File: config.mk
export PLATFORM = ihp-sg13g2
export DESIGN_NAME = pneumatic_plant
export DESIGN_NICKNAME = d
export VERILOG_FILES = /design/src/rtl/pneumatic_pkg.sv /design/src/rtl/cylinder_model.sv /design/src/rtl/pneumatic_plant.sv
export SDC_FILE = /design/constraint.sdc
export NUM_CORES = 1
export LEC_CHECK = 0
export BUFFER_PORTS_ARGS = -buffer_cell sg13g2_buf_4
export CAP_MARGIN = 25
export CORE_ASPECT_RATIO = 1.2
export CORE_MARGIN = 22
export CORE_UTILIZATION = 45
export DETAILED_ROUTE_END_ITERATION = 7
export GPL_TIMING_DRIVEN = 0
export HOLD_SLACK_MARGIN = 0.05
export SYNTH_ARGS = -nofsm -noshare
export SYNTH_HDL_FRONTEND = slang
export SYNTH_SLANG_ARGS = --single-unit
File: constraint.sdc
create_clock -name CLK -period 5.5 [get_ports CLK]
set_clock_uncertainty 0.2 [all_clocks]
set_input_delay 1.65 -clock CLK [delete_from_list [all_inputs] [get_ports CLK]]
set_output_delay 1.65 -clock CLK [all_outputs]
set_load 0.005 [all_outputs]
File: src/rtl/pneumatic_pkg.sv
// Shared types for the pneumatic cylinder plant: the cylinder state codes, the
// valve direction encoding and the state derivation used by every cylinder.
package pneumatic_pkg;

    typedef enum logic [1:0] {
        RETRACTED  = 2'd0,
        EXTENDING  = 2'd1,
        EXTENDED   = 2'd2,
        RETRACTING = 2'd3
    } cyl_state_t;

    typedef enum logic {
        RET = 1'b0,
        EXT = 1'b1
    } dir_t;

    // The state is fully determined by where the valve points and whether the
    // piston sits at the end it is heading for.
    function automatic cyl_state_t derive_state(input dir_t dir, input logic at_start,
                                                input logic at_end);
        if (dir == EXT) return at_end ? EXTENDED : EXTENDING;
        else            return at_start ? RETRACTED : RETRACTING;
    endfunction

endpackage

File: src/rtl/cylinder_model.sv
// One double-acting cylinder behind a bistable 5/2 valve: direction memory,
// saturating position counter, derived state and limit switches.
// Build option PLANT_BOUNCE_EN adds contact bounce on the limit switches.
module cylinder_model
    import pneumatic_pkg::*;
#(
    parameter int TRAVEL_CYCLES = 1000,
    parameter int BOUNCE_CYCLES = 4,
    parameter int CNT_W         = 16
) (
    input  logic             clk,
    input  logic             reset,
    input  logic             plus,
    input  logic             minus,
    output logic             x0,
    output logic             x1,
    output cyl_state_t       state,
    output logic             conflict,
    output logic [CNT_W-1:0] pos
);

    localparam logic [CNT_W-1:0] POS_MAX = CNT_W'(TRAVEL_CYCLES);

    // A bad configuration stops elaboration instead of silently wrapping.
    if (TRAVEL_CYCLES < 2 || BOUNCE_CYCLES < 1 || (TRAVEL_CYCLES >> CNT_W) != 0) begin : g_param_check
        $error("cylinder_model: invalid TRAVEL_CYCLES/BOUNCE_CYCLES/CNT_W");
    end

    dir_t             dir, dir_next;
    logic [CNT_W-1:0] pos_next;
    logic             at0_next, at1_next;
    logic             x0_next, x1_next;

`ifdef PLANT_BOUNCE_EN
    localparam int BW = $clog2(BOUNCE_CYCLES + 1);
    logic [BW-1:0] bounce_cnt, bounce_cnt_next;
    logic          contact_next;
`endif

    // NOTE: every signal assigned in always_comb gets a default first, so no
    // path leaves it unassigned and no latch is inferred.
    always_comb begin
        dir_next = dir;
        if (plus && !minus)      dir_next = EXT;
        else if (minus && !plus) dir_next = RET;

        // Motion follows the direction being latched this edge, so a reversal
        // mid-stroke moves the piston back on the same edge.
        pos_next = pos;
        if (dir_next == EXT && pos != POS_MAX)  pos_next = pos + CNT_W'(1);
        else if (dir_next == RET && pos != '0)  pos_next = pos - CNT_W'(1);

        at0_next = (pos_next == '0);
        at1_next = (pos_next == POS_MAX);

`ifdef PLANT_BOUNCE_EN
        bounce_cnt_next = bounce_cnt;
        contact_next    = x0 | x1;
        if (!(at0_next || at1_next)) begin
            bounce_cnt_next = '0;
            contact_next    = 1'b0;
        end else if (pos_next != pos) begin
            bounce_cnt_next = BW'(BOUNCE_CYCLES);
            contact_next    = 1'b1;
        end else if (bounce_cnt != '0) begin
            bounce_cnt_next = bounce_cnt - BW'(1);
            contact_next    = ~(x0 | x1);
        end else begin
            contact_next    = 1'b1;
        end
        x0_next = at0_next & contact_next;
        x1_next = at1_next & contact_next;
`else
        x0_next = at0_next;
        x1_next = at1_next;
`endif
    end

    // NOTE: sequential state uses non-blocking assignments so every register
    // samples the pre-edge values regardless of statement order.
    always_ff @(posedge clk) begin
        if (reset) begin
            dir        <= RET;
            pos        <= '0;
            state      <= RETRACTED;
            x0         <= 1'b1;
            x1         <= 1'b0;
            conflict   <= 1'b0;
`ifdef PLANT_BOUNCE_EN
            bounce_cnt <= '0;
`endif
        end else begin
            dir        <= dir_next;
            pos        <= pos_next;
            state      <= derive_state(dir_next, at0_next, at1_next);
            x0         <= x0_next;
            x1         <= x1_next;
            conflict   <= plus & minus;
`ifdef PLANT_BOUNCE_EN
            bounce_cnt <= bounce_cnt_next;
`endif
        end
    end

endmodule

File: src/rtl/pneumatic_plant.sv
// Two-cylinder pneumatic plant closing the loop around the four-slot sequencer.
// Build option PLANT_BOUNCE_EN enables limit-switch contact bounce.
module pneumatic_plant
    import pneumatic_pkg::*;
#(
    parameter int TRAVEL_CYCLES = 1000,
    parameter int BOUNCE_CYCLES = 4,
    parameter int CNT_W         = 16
) (
    input  logic             CLK,
    input  logic             RESET,
    input  logic             Ap,
    input  logic             Am,
    input  logic             Bp,
    input  logic             Bm,
    output logic             a0,
    output logic             a1,
    output logic             b0,
    output logic             b1,
    output logic [1:0]       a_state,
    output logic [1:0]       b_state,
    output logic [1:0]       conflict,
    output logic [CNT_W-1:0] a_pos,
    output logic [CNT_W-1:0] b_pos
);

    cyl_state_t a_st, b_st;
    logic       a_conflict, b_conflict;

    cylinder_model #(
        .TRAVEL_CYCLES(TRAVEL_CYCLES),
        .BOUNCE_CYCLES(BOUNCE_CYCLES),
        .CNT_W        (CNT_W)
    ) u_cyl_a (
        .clk     (CLK),
        .reset   (RESET),
        .plus    (Ap),
        .minus   (Am),
        .x0      (a0),
        .x1      (a1),
        .state   (a_st),
        .conflict(a_conflict),
        .pos     (a_pos)
    );

    cylinder_model #(
        .TRAVEL_CYCLES(TRAVEL_CYCLES),
        .BOUNCE_CYCLES(BOUNCE_CYCLES),
        .CNT_W        (CNT_W)
    ) u_cyl_b (
        .clk     (CLK),
        .reset   (RESET),
        .plus    (Bp),
        .minus   (Bm),
        .x0      (b0),
        .x1      (b1),
        .state   (b_st),
        .conflict(b_conflict),
        .pos     (b_pos)
    );

    assign a_state  = a_st;
    assign b_state  = b_st;
    assign conflict = {b_conflict, a_conflict};

endmodule

## Word-level counts from Yosys, hierarchy flattened

Cells that the tools add are included.

| word-level totals | value |
|---|---|
| register bits | 44 |
| input port bits | 6 |
| output and inout bits | 42 |
| word-level logic and storage cells | 54 |

| operators by class | value |
|---|---|
| add/subtract/negate cells | 4 |
| equal/unequal tests | 4 |
| multiplexer cells | 14 |
| bitwise operators | 4 |
| reductions and logical operators | 16 |

Operators by type and width:

| operator | number |
|---|---|
| 16-bit two-way mux | 4 |
| 16-bit by 1-bit adder with 16-bit output, second input constant | 2 |
| 16-bit by 10-bit equality test with 1-bit output, second input constant | 2 |
| 16-bit zero test | 2 |
| 16-bit by 10-bit inequality test with 1-bit output, second input constant | 2 |
| 16-bit nonzero test | 2 |
| 16-bit by 1-bit subtractor with 16-bit output, second input constant | 2 |
| 2-bit two-way mux | 6 |
| 1-bit logical AND | 8 |
| 1-bit zero test | 4 |
| 1-bit two-way mux | 4 |
| 1-bit AND | 2 |
| 1-bit inverter | 2 |

## Logic depth before layout (Yosys ltp)

Gate-level depths: netlist of the first run.

| logic depth | value |
|---|---|
| depth in word-level cells | 11 |
| mapped depth | 11 |
| mapped depth without buffers | 8 |

## Modules after synthesis

A second synthesis of the first run with hierarchy kept.

| unflattened totals | value |
|---|---|
| cells, all modules | 452 |
| area total of the unflattened synthesis | 6,273.6 µm² |

By module, submodules not included:

| module | instances | cells an instance | area each (µm²) | sequential area each (µm²) |
|---|---|---|---|---|
| cylinder_model | 2 | 225 | 3,129.5 | 1,077.8 |
| pneumatic_plant | 1 | 2 | 14.5 | 0.0 |

## Worst setup path after synthesis of the first run

Ideal clock, no wire load.

| timing path | value |
|---|---|
| path type | in2reg |
| from | input port Bp |
| to | register u_cyl_b.x0 |
| setup time | 0.116 ns |
| arrival time | 2.908 ns |
| required time | 5.184 ns |
| slack | 2.276 ns |
| stages | 11 |
| path buffers | 3 |
| cell sequence | or2_1 buf_1 a21o_1 buf_1 buf_1 nor4_1 a21o_1 a21o_1 nand3b_1 nor4_2 or2_1 |

| between the ends | value |
|---|---|
| longest elaborated chain between the ends | 9 |
| elaborated cells between the ends (all ways) | 11 |
| classes of those cells | 4 x mux; 1 x bitwise; 6 x reduce/logical |

RTL lines:

| what | RTL line | source |
|---|---|---|
| start, declared | pneumatic_plant.sv:14 | `input logic Bp,` |
| 1-bit zero test | cylinder_model.sv:45 | `else if (minus && !plus) dir_next = RET;` |
| 1-bit logical AND | cylinder_model.sv:45 |  |
| 1-bit two-way mux | cylinder_model.sv:45 |  |
| 1-bit two-way mux * | cylinder_model.sv:44 | `if (plus && !minus) dir_next = EXT;` |
| 1-bit inverter | cylinder_model.sv:51 | `else if (dir_next == RET && pos != '0) pos_next = pos - CNT_W'(1);` |
| 1-bit logical AND | cylinder_model.sv:51 |  |
| 16-bit two-way mux | cylinder_model.sv:51 |  |
| 16-bit two-way mux * | cylinder_model.sv:50 | `if (dir_next == EXT && pos != POS_MAX) pos_next = pos + CNT_W'(1);` |
| 16-bit zero test * | cylinder_model.sv:53 | `at0_next = (pos_next == '0);` |
| end signal, assigned | cylinder_model.sv:96 | `x0 <= x0_next;` |
| end, declared | cylinder_model.sv:15 | `output logic x0,` |

Mark *: on every way between the ends. The rest lies on a longest branch, timed or not.
A chain may end at the register's enable or synchronous reset.

## Worst setup path after layout of the first run

| timing path | value |
|---|---|
| from | input port Ap |
| to | register u_cyl_a.x0 |

| between the ends | value |
|---|---|
| longest elaborated chain between the ends | 9 |
| elaborated cells between the ends (all ways) | 11 |
| classes of those cells | 4 x mux; 1 x bitwise; 6 x reduce/logical |

RTL lines:

| what | RTL line | source |
|---|---|---|
| start, declared | pneumatic_plant.sv:12 | `input logic Ap,` |
| 1-bit zero test | cylinder_model.sv:45 |  |
| 1-bit logical AND | cylinder_model.sv:45 |  |
| 1-bit two-way mux | cylinder_model.sv:45 |  |
| 1-bit two-way mux * | cylinder_model.sv:44 |  |
| 1-bit inverter | cylinder_model.sv:51 |  |
| 1-bit logical AND | cylinder_model.sv:51 |  |
| 16-bit two-way mux | cylinder_model.sv:51 |  |
| 16-bit two-way mux * | cylinder_model.sv:50 |  |
| 16-bit zero test * | cylinder_model.sv:53 |  |
| end signal, assigned | cylinder_model.sv:96 |  |
| end, declared | cylinder_model.sv:15 |  |

Marks and branches as above.

==> results of run 1 <==
[registers in the layout, summed over array words and instances, names as in the netlist, 2 cells and up]
signal	flops
u_cyl_b.state	2
u_cyl_a.pos	16
u_cyl_a.state	2
u_cyl_b.pos	16
[power by group through the flow]
stage / Combinational (uW) / Clock, uW / Sequential (uW)
4_1_cts: 943 / 148 / 579
2_1_floorplan: 654 / 0 / 578
3_5_place_dp: 938 / 0 / 586
3_3_place_gp: 909 / 0 / 584
6_report: 951 / 140 / 579
5_1_grt: 1040 / 161 / 584
[routing by layer]
| layer | track usage | vias to the layer above |
|---|---|---|
| Metal1 | - | 1947 |
| Metal2 | 0.224 | 1715 |
| Metal3 | 0.0992 | 220 |
| Metal4 | 0.00427 | 0 |
| Metal5 | 0 | - |
[through the flow]
step,instance area [um2],setup slack [ns],cells
after floorplan,6780,2.28,524
after global placement,7440,1.76,570
after detailed placement,7640,1.69,597
after CTS,7790,1.93,610
after global routing,7790,1.78,610
final,7790,1.90,610
[worst min-delay path, stage by stage, from the launching register on]
cell	delay (ns)
dfrbpq_1	0.19
buf_2	0.09
xnor2_1	0.08
nor2_1	0.03
[worst max-delay path by stage]
| stage | start | to | slack [ns] | depth (start not counted) |
|---|---|---|---|---|
| 6_report | Ap | u_cyl_a.x0 | 1.90 | 12 |
| 5_1_grt | Ap | u_cyl_a.state[0] | 1.78 | 12 |
| 4_1_cts | Ap | u_cyl_a.state[0] | 1.93 | 12 |
| 3_5_place_dp | Ap | u_cyl_a.state[0] | 1.69 | 12 |
| 3_3_place_gp | Bp | u_cyl_b.state[1] | 1.76 | 12 |
| 2_1_floorplan | Bp | u_cyl_b.x0 | 2.28 | 11 |
[synth_stat cells]
cell,number
a21oi_2,1
a22oi_1,8
buf_2,18
nor2_1,61
and4_1,9
or4_1,6
and3_1,5
buf_8,3
tiehi,1
or3_1,2
and2_1,25
nor3_2,2
nand3_1,27
a221oi_1,16
nor4_1,11
nor4_2,6
nor2b_1,1
nor3_1,24
nand4_1,24
or2_1,8
dfrbpq_1,44
mux2_1,10
nand3b_1,3
nand2_1,26
inv_1,25
a21o_1,9
buf_4,2
buf_1,30
xnor2_1,14
a21oi_1,27
xor2_1,3
nand2b_1,4
o21ai_1,26
[layout make-up]
type	instances	area [um2]
multi-input cells	358	3690
flip-flops and latches	44	2160
inverters	25	136
clock inverters	4	21.8
tie cells	44	319
fillers	836	6210
clock buffers	9	131
repair buffers	73	864
plain buffers	53	481
[logic make-up after synthesis]
logic type	count (synthesis)
buffers and inverters	78
XOR/XNOR	17
flip-flops	44
other	1
AND/OR/NAND/NOR	244
AO/OA/AOI/OAI	87
multiplexers	10
==> summary.txt, run 1 <==
Clock tree
  – TritonCTS clock tree: built
  – Clock-pin slew on the worst setup and hold paths: 0.05 ns
  – H-tree depth: 3
  – Post-CTS setup buffer count: 0
  – Cts hold-fix bufs: 0
  – Worst-Skew Late Latency: 0.24 ns
  – Root Driver: buf_4
  – CTS buffer count: 9
  – Resized cells post-CTS: 0
  – CTS sink cnt: 44
  – CTS max path bufs: 2

Floorplanning
  – Tap cells: 0
  – Core Rows: 34
  – Die W: 153 um
  – Die Span Y: 175 um
  – CORE AREA: 14000 um2
  – Die area: 26900 um2
  – Total I/O pin count: 48
  – Starting Density: 0.462

STA
  – Final setup viols: 0
  – Hold slack: 0.208 ns
  – Tcrit/Tclk final: 0.654
  – Worst slew pin tran: 0.331 ns
  – Slew Limit Fails: 0
  – Fin Setup TNS: 0 ns
  – Final min period: 3.60 ns
  – Max Fclk: 278 MHz
  – Pins over their fanout limit: 0
  – Unrepaired setup endpoints after global routing: no
  – Final hold violations: 0
  – Slew margin rel.: 0.868

Setup path
  – R2R setup slack: 2.87 ns
  – CP Max Fanout: 8
  – Buf+Inv Stages, Crit Path: 6
  – Slowest cell on the critical path: nand4_1
  – Critical path data arrival time: 3.52 ns
  – Crit start category: input port
  – Crit-path max cell delay: 0.31 ns
  – CP endpoint kind: flop
  – Required @ worst endpoint: 5.42 ns
  – Cell mode on critical path: buf_1
  – CP top delay family: buffers and inverters
  – Critical setup path kind: in2reg
  – Worst r2r src: u_cyl_b.pos[1]
  – Worst Reg2Reg Path Length in Cells: 10
  – R2R Path End: u_cyl_b.state[1]
  – Worst path cell trace: buf_4 -> or2_1 -> a21oi_1 -> buf_1 -> buf_1 -> buf_1 -> buf_1 -> nor3_1 -> nor4_1 -> nand4_1 -> inv_1 -> a21o_1

Placed design
  – DP HPWL: 12.3 mm
  – Gpl congestion: 0.518
  – I/O Buffers: 46

Finish
  – Diodes inserted: 0
  – Share of layout cells above drive strength 1: 0.143
  – Area Growth Syn to Fin: 20.5%
  – Most frequent cells in the layout: nor2_1 (61), buf_1 (57), buf_4 (57)
  – Core Util, Final: 0.556
  – Commonest non-fill, non-tap cell in the layout: nor2_1
  – Nets: 614

Routing
  – Metal4 WL post-DR: 1.26 mm
  – Drt wl/cell: 24.9 um
  – DR vias: 3882
  – Antenna Nets Post-Route: 0
  – WL final: 15.2 mm
  – Metal2 WL: 8.45 mm
  – Initial DRC count: 353
  – WL Metal3: 5.46 mm
  – DRC: 0
  – Max layer used: Metal4
  – Drt via density: 6.36
  – Detailed Routing Iterations Pass 1: 4

Yosys
  – #FFs+latches synth: 44
  – Mapped Cells: 481
  – Area share of and/or/nand/nor cells after synthesis: 0.360
  – Post-synthesis sequential area ratio: 0.333
  – Leading post-synthesis cells by cell area: dfrbpq_1 (33%), nor2_1 (6.8%), nand4_1 (4.0%), a21oi_1 (3.8%), nand3_1 (3.8%)
  – Combinational family with the most area after synthesis: simple AND/OR/NAND/NOR gates
  – Syn Area/Cell: 13.4 um2
  – Mux contribution to synthesized area: 0.0281
  – Yosys cell types: 33
  – Post-synth top area cell: dfrbpq_1
  – Top-area cell type share of the netlist area: 0.333
  – Post-synthesis xor/xnor area fraction: 0.0382
  – Cell Area, Synth: 6460 um2
  – Synth Warn #: 1
  – Compound-cell area share of the yosys netlist: 0.144

Global route
  – Global route total overflow: 0
  – Gr usage total: 0.0779
  – Largest net degree at the start of global routing: 9
  – First-pass GRT wire length: 23.9 mm
  – Initial antenna violation count: 0
  – Vias in the first global route: 3629

Min path
  – WHS Path Cells: 3
  – Worst min-delay path class: reg2reg
  – Hold Path Origin: u_cyl_a.pos[5]
  – Hold endpoint: u_cyl_a.pos[5]

Pwr
  – Comb power frac: 0.570
  – Total power: 1670 uW
  – Sw power: 648 uW
  – Clock power share: 0.084
  – Leak: 0.420 uW
  – Internal: 1020 uW
  – Power per standard cell area: 214 nW/um2
  – Worst VDD drop: 1760 uV
  – Reg power frac: 0.347
  – Switching share of total power: 0.388

Flow run
  – Max_cap viols: 0

Outcome
  – Outcome: complete, no violations
No activity file was read; power rests on OpenSTA's default activity.
==> run 2, diff against run 1 <==
ABC_AREA = 1   (was unset)
PLACE_DENSITY = 0.66   (was unset)
clock period = 3.4 ns   (was 5.5 ns; I/O delays follow)
==> summary.txt, run 2 <==
STA
  – Final WS setup: 0.511 ns (-1.39 ns)
  – Worst slew pin tran: 0.476 ns (+0.145 ns)
  – Slew Limit Fails: 0 (unchanged)
  – Final min period: 2.89 ns
  – Max Fclk: 346 MHz
  – Slew margin rel.: 0.810 (-0.0578)
  – Pins over their fanout limit: 0 (unchanged)
  – Final setup viols: 0 (unchanged)
  – Final hold violations: 0 (unchanged)
  – Tcrit/Tclk final: 0.850
  – Unrepaired setup endpoints after global routing: no
  – Fin Setup TNS: 0 ns (unchanged)

Clock tree
  – Worst-Skew Late Latency: 0.23 ns (about the same)
  – CTS sink cnt: 44 (unchanged)
  – Cts hold-fix bufs: 0 (unchanged)
  – TritonCTS clock tree: built
  – CTS max path bufs: 2 (unchanged)
  – Clock-pin slew on the worst setup and hold paths: 0.04 ns (about the same)
  – H-tree depth: 3 (unchanged)
  – CTS buffer count: 9 (unchanged)
  – Resized cells post-CTS: 0 (unchanged)
  – Post-CTS setup buffer count: 0 (unchanged)
  – Root Driver: buf_4

Setup path
  – Critical path data arrival time: 2.80 ns (-0.72 ns)
  – CP endpoint kind: flop
  – Worst Reg2Reg Path Length in Cells: 12 (+2)
  – CP Max Fanout: 8 (unchanged)
  – R2R Path End: u_cyl_b.state[0]
  – Required @ worst endpoint: 3.31 ns (-2.11 ns)
  – Critical setup path kind: in2reg
  – Crit start category: input port
  – CP startpoint: Bm
  – CP endpoint: u_cyl_b.state[1]
  – R2R setup slack: 0.90 ns (-1.97 ns)
  – Worst r2r src: u_cyl_b.pos[2]

Routing
  – DR vias: 2981 (-23%)
  – Max layer used: Metal4
  – Drt wl/cell: 20.5 um (-18%)
  – Detailed Routing Iterations Pass 1: 4 (unchanged)
  – Antenna Nets Post-Route: 0 (unchanged)
  – DRC: 0 (unchanged)
  – WL final: 11.2 mm (-26%)
  – Metal4 WL post-DR: 476 um (-62%)
  – Initial DRC count: 156 (-56%)
  – WL Metal3: 4.36 mm (-20%)
  – Metal2 WL: 6.38 mm (-24%)
  – Drt via density: 5.45 (-14%)

Yosys
  – Mux contribution to synthesized area: 0 (-0.0281)
  – #FFs+latches synth: 44 (unchanged)
  – Yosys cell types: 27 (-18%)
  – Post-synthesis xor/xnor area fraction: 0.0376 (-0.000588)
  – Compound-cell area share of the yosys netlist: 0.0785 (-0.0651)
  – Top-area cell type share of the netlist area: 0.399 (+0.0652)
  – Syn Area/Cell: 12.3 um2 (-8.2%)
  – Cell Area, Synth: 5410 um2 (-16%)
  – Most frequent cells after synthesis: nand2_1 (88), nor2_1 (67), inv_1 (59), dfrbpq_1 (44), nand3_1 (44)
  – Post-synth top area cell: dfrbpq_1
  – Post-synthesis sequential area ratio: 0.399 (+0.0652)
  – Combinational family with the most area after synthesis: simple AND/OR/NAND/NOR gates
  – Leading post-synthesis cells by cell area: dfrbpq_1 (40%), nand2_1 (12%), nor2_1 (9.0%), nand3_1 (7.4%), inv_1 (5.9%)
  – Post-synth top flop: dfrbpq_1
  – Synth Warn #: 1 (unchanged)
  – Area share of and/or/nand/nor cells after synthesis: 0.408 (+0.0476)
  – Mapped Cells: 438 (-8.9%)
  – Most common cell in the netlist: nand2_1

Floorplanning
  – Die area: 23600 um2 (-12%)
  – Tap cells: 0 (unchanged)
  – Core Rows: 31 (-8.8%)
  – Total I/O pin count: 48 (unchanged)
  – Die W: 144 um (-6.1%)
  – Die Span Y: 164 um (-6.4%)
  – CORE AREA: 11700 um2 (-16%)
  – Starting Density: 0.462 (+0.000511)

Global route
  – Largest net degree at the start of global routing: 9 (unchanged)
  – Vias in the first global route: 2825 (-22%)
  – Initial antenna violation count: 0 (unchanged)
  – Global route total overflow: 0 (unchanged)
  – Gr usage total: 0.0663 (-0.0116)
  – First-pass GRT wire length: 17.7 mm (-26%)

Pwr
  – Worst VDD drop: 3490 uV (+98%)
  – Power per standard cell area: 360 nW/um2 (+68%)
  – Leak: 0.344 uW (-18%)

Outcome
  – Outcome: complete, no violations

Finish
  – Commonest non-fill, non-tap cell in the layout: nand2_1
  – Share of layout cells above drive strength 1: 0.139 (-0.00368)
  – Area Growth Syn to Fin: 21.9%
  – Nets: 551 (-10%)
  – Biggest regs: u_cyl_a.pos: 16 flops, u_cyl_b.pos: 16 flops
  – Most frequent cells in the layout: nand2_1 (88), nor2_1 (67), inv_1 (63)
  – Diodes inserted: 0 (unchanged)

Placed design
  – DP HPWL: 9.23 mm (-25%)
  – Place WS: 0.245 ns (-1.44 ns)
  – Gpl congestion: 0.512 (-1.0%)
  – I/O Buffers: 46 (unchanged)

Min path
  – WHS Path Cells: 2 (-1)
  – Worst min-delay path class: reg2reg

Flow run
  – Max_cap viols: 0 (unchanged)
[run 2: worst max-delay path, cell delays in order]
cell and delay [ns]:
buf_4 0.06, inv_1 0.04, a21oi_1 0.04, a21oi_1 0.20, nand2_1 0.24, inv_1 0.14
buf_1 0.13, buf_1 0.20, nand2_1 0.12, nand2_1 0.06, nand2_1 0.07, nand2_1 0.06
nand2_1 0.06, nand2b_2 0.10, nor2_2 0.06, nor2b_1 0.10, nor2_1 0.05, a21oi_2 0.06
[run 2: through the flow]
stage          hold slack (ns)  instances  utilization  cell area [um2]  total power, uW
3_3_place_gp             0.179        527        0.546             6390             2150
2_1_floorplan            0.143        481            -             5720             1770
6_report                 0.195        547        0.563             6590             2370
5_1_grt                  0.222        547        0.563             6590             2560
3_5_place_dp             0.189        534        0.550             6440             2170
4_1_cts                  0.202        547        0.563             6590             2400
[run 2: area by class of cell]
type	count	area [um2]
multi-input cells	322	2830
tie cells	44	319
flip-flops and latches	44	2160
clock buffers	9	131
clock inverters	4	21.8
repair buffers	53	719
inverters	61	336
fillers	696	5110
plain buffers	10	76.2
[run 2: worst min path at each step]
stage | slack (ns) | to | startpoint
2_1_floorplan | 0.14 | u_cyl_b.pos[6] | u_cyl_b.pos[6]
3_3_place_gp | 0.18 | u_cyl_b.pos[6] | u_cyl_b.pos[6]
3_5_place_dp | 0.19 | u_cyl_b.pos[6] | u_cyl_b.pos[6]
4_1_cts | 0.20 | u_cyl_b.pos[6] | u_cyl_b.pos[6]
5_1_grt | 0.22 | u_cyl_b.pos[6] | u_cyl_b.pos[6]
6_report | 0.20 | u_cyl_b.pos[6] | u_cyl_b.pos[6]
[run 2: kinds of logic after synthesis]
group | after synthesis
AOI/OAI and AO/OA | 45
xor gates and xnor gates | 14
buffers and inverters | 71
DFF | 44
other | 1
and+or+nand+nor | 263
[run 2: report_power, final]
| part | internal, uW | switching, uW | total (uW) |
|---|---|---|---|
| clock | 101 | 119 | 221 |
| combinational | 476 | 647 | 1120 |
| sequential | 907 | 124 | 1030 |
| total | 1480 | 891 | 2370 |
[run 2: routing by layer]
| metal | vias up | GRT usage |
|---|---|---|
| Metal2 | 1300 | 0.191 |
| Metal5 | - | 0 |
| Metal1 | 1610 | - |
| Metal4 | 0 | 0.000404 |
| Metal3 | 71 | 0.0889 |
==> run 3, diff against run 2 <==
clock period = 2.9 ns   (was 3.4 ns; I/O delays follow)
==> summary.txt, run 3 (synthesized netlist as in run 2, its figures left out) <==
Outcome
  – Outcome: complete, no violations

STA
  – Tcrit/Tclk final: 0.928
  – Slew margin rel.: 0.806 (-0.00448)
  – Worst slew pin tran: 0.487 ns (+0.0112 ns)
  – Final min period: 2.69 ns
  – Slew Limit Fails: 0 (unchanged)
  – Fin Setup TNS: 0 ns (unchanged)
  – Unrepaired setup endpoints after global routing: no
  – Final setup viols: 0 (unchanged)
  – Max Fclk: 372 MHz
  – Final hold violations: 0 (unchanged)
  – Pins over their fanout limit: 0 (unchanged)

Flow run
  – Max_cap viols: 0 (unchanged)

Clock tree
  – H-tree depth: 3 (unchanged)
  – CTS sink cnt: 44 (unchanged)
  – Cts hold-fix bufs: 0 (unchanged)
  – TritonCTS clock tree: built
  – Post-CTS setup buffer count: 0 (unchanged)
  – Clock-pin slew on the worst setup and hold paths: 0.04 ns (about the same)
  – Worst-Skew Late Latency: 0.23 ns (about the same)
  – CTS max path bufs: 2 (unchanged)
  – Root Driver: buf_4
  – Resized cells post-CTS: 0 (unchanged)
  – CTS buffer count: 9 (unchanged)

Pwr
  – Reg power frac: 0.435 (about the same)
  – Comb power frac: 0.472 (about the same)
  – Power per standard cell area: 421 nW/um2 (+17%)
  – Switching share of total power: 0.374 (-0.00148)
  – Clock power share: 0.093 (about the same)
  – Internal: 1740 uW (+17%)
  – Leak: 0.344 uW (-0.17%)
  – Worst VDD drop: 3870 uV (+11%)
  – Sw power: 1040 uW (+17%)

Floorplanning
  – CORE AREA: 11700 um2 (unchanged)
  – Die W: 144 um (unchanged)
  – Core Rows: 31 (unchanged)
  – Total I/O pin count: 48 (unchanged)
  – Tap cells: 0 (unchanged)
  – Die Span Y: 164 um (unchanged)
  – Starting Density: 0.462 (unchanged)
  – Die area: 23600 um2 (unchanged)

Finish
  – Diodes inserted: 0 (unchanged)
  – Post-Layout Cell Count: 547 (unchanged)
  – Biggest regs: u_cyl_a.pos: 16 flops, u_cyl_b.pos: 16 flops
  – Most frequent cells in the layout: nand2_1 (87), nor2_1 (67), inv_1 (63)
  – Share of layout cells above drive strength 1: 0.143 (+0.00366)
  – Commonest non-fill, non-tap cell in the layout: nand2_1
  – Nets: 551 (unchanged)
  – Fillers: 696 (unchanged)
  – Area Growth Syn to Fin: 22.0%

Min path
  – Worst min-delay path class: reg2reg

Routing
  – Drt wl/cell: 20.4 um (-0.38%)
  – DRC: 0 (unchanged)
  – Antenna Nets Post-Route: 0 (unchanged)
  – Detailed Routing Iterations Pass 1: 4 (unchanged)
  – DR vias: 2945 (-1.2%)
  – Drt via density: 5.38 (-1.2%)
  – WL final: 11.2 mm (-0.38%)
  – Initial DRC count: 149 (-4.5%)

Setup path
  – Buf+Inv Stages, Crit Path: 6 (+1)
  – Slowest cell on the critical path: nand2_1
  – CP top delay family: simple AND/OR/NAND/NOR gates
  – Cell mode on critical path: nand2_1
  – Worst path cell trace: buf_4 -> inv_1 -> o21ai_1 -> nand2_1 -> inv_1 -> nand2_1 -> buf_1 -> buf_1 -> xnor2_1 -> nand2_1 -> xnor2_1 -> inv_1 -> nand2_1 -> nor2_1 -> nand3_1 -> nand2_1 -> a21oi_1
  – CP Max Fanout: 8 (unchanged)
  – Crit start category: input port
  – Crit-path max cell delay: 0.22 ns (-0.02 ns)
  – Critical setup path kind: in2reg
  – Critical path data arrival time: 2.59 ns (-0.21 ns)
  – CP endpoint kind: flop
  – Required @ worst endpoint: 2.80 ns (-0.51 ns)

Placed design
  – Placed Cells: 534 (unchanged)
  – Gpl congestion: 0.512 (unchanged)
  – I/O Buffers: 46 (unchanged)
  – DP HPWL: 9.23 mm (unchanged)

Global route
  – Largest net degree at the start of global routing: 9 (unchanged)
  – Gr usage total: 0.0663 (unchanged)
  – Initial antenna violation count: 0 (unchanged)
  – Vias in the first global route: 2825 (unchanged)
  – First-pass GRT wire length: 17.7 mm (unchanged)
  – Global route total overflow: 0 (unchanged)
==> run 3: final cells by class <==
cell class | instances | area (um2) | area share
timing repair buffer | 53 | 719 | 0.109
clock inverter | 4 | 21.8 | 0.00330
sequential | 44 | 2160 | 0.327
buffer | 10 | 76.2 | 0.0115
inverter | 61 | 336 | 0.0509
clock buffer | 9 | 131 | 0.0198
multi-input combinational | 322 | 2840 | 0.431
tie | 44 | 319 | 0.0484
==> run 3: final timing paths <==
kind	from	to	slack (ns)	depth (start not counted)
min	u_cyl_b.pos[6]	u_cyl_b.pos[6]	0.20	2
min reg2reg	u_cyl_b.pos[6]	u_cyl_b.pos[6]	0.20	2
max reg2reg	u_cyl_b.pos[2]	u_cyl_b.state[0]	0.41	12
max	Ap	u_cyl_a.state[1]	0.21	17
==> run 3: worst min-delay path, delay by kind of cell (launching register included) <==
kind,cells,cell delay (ns)
AOI/OAI and AO/OA,1,0.06
DFF,1,0.22
and+or+nand+nor,1,0.07
==> run 3: per-stage QoR <==
step | area (um2) | setup slack [ns] | hold slack [ns] | total power (uW) | utilization
floorplan | 5720 | 0.506 | 0.143 | 2070 | -
global placement | 6390 | 0.0281 | 0.179 | 2520 | 0.546
detailed placement | 6440 | -0.105 | 0.189 | 2540 | 0.550
CTS | 6590 | 0.137 | 0.202 | 2810 | 0.563
global route | 6600 | 0.0603 | 0.222 | 3000 | 0.564
finish | 6600 | 0.209 | 0.195 | 2780 | 0.564
==> run 3: power by group through the flow <==
stage          clock network, uW  logic (uW)  registers (uW)
5_1_grt                      296        1470            1230
2_1_floorplan                  0         890            1180
3_3_place_gp                   0        1300            1220
6_report                     258        1310            1210
3_5_place_dp                   0        1320            1220
4_1_cts                      274        1320            1210
==> run 3: routing by layer <==
layer | wire, um | vias to the layer above | global-route usage
Metal1 | - | 1615 | -
Metal2 | 6180 | 1259 | 0.191
Metal3 | 4310 | 71 | 0.0889
Metal4 | 683 | 0 | 0.000404
Metal5 | 0 | - | 0
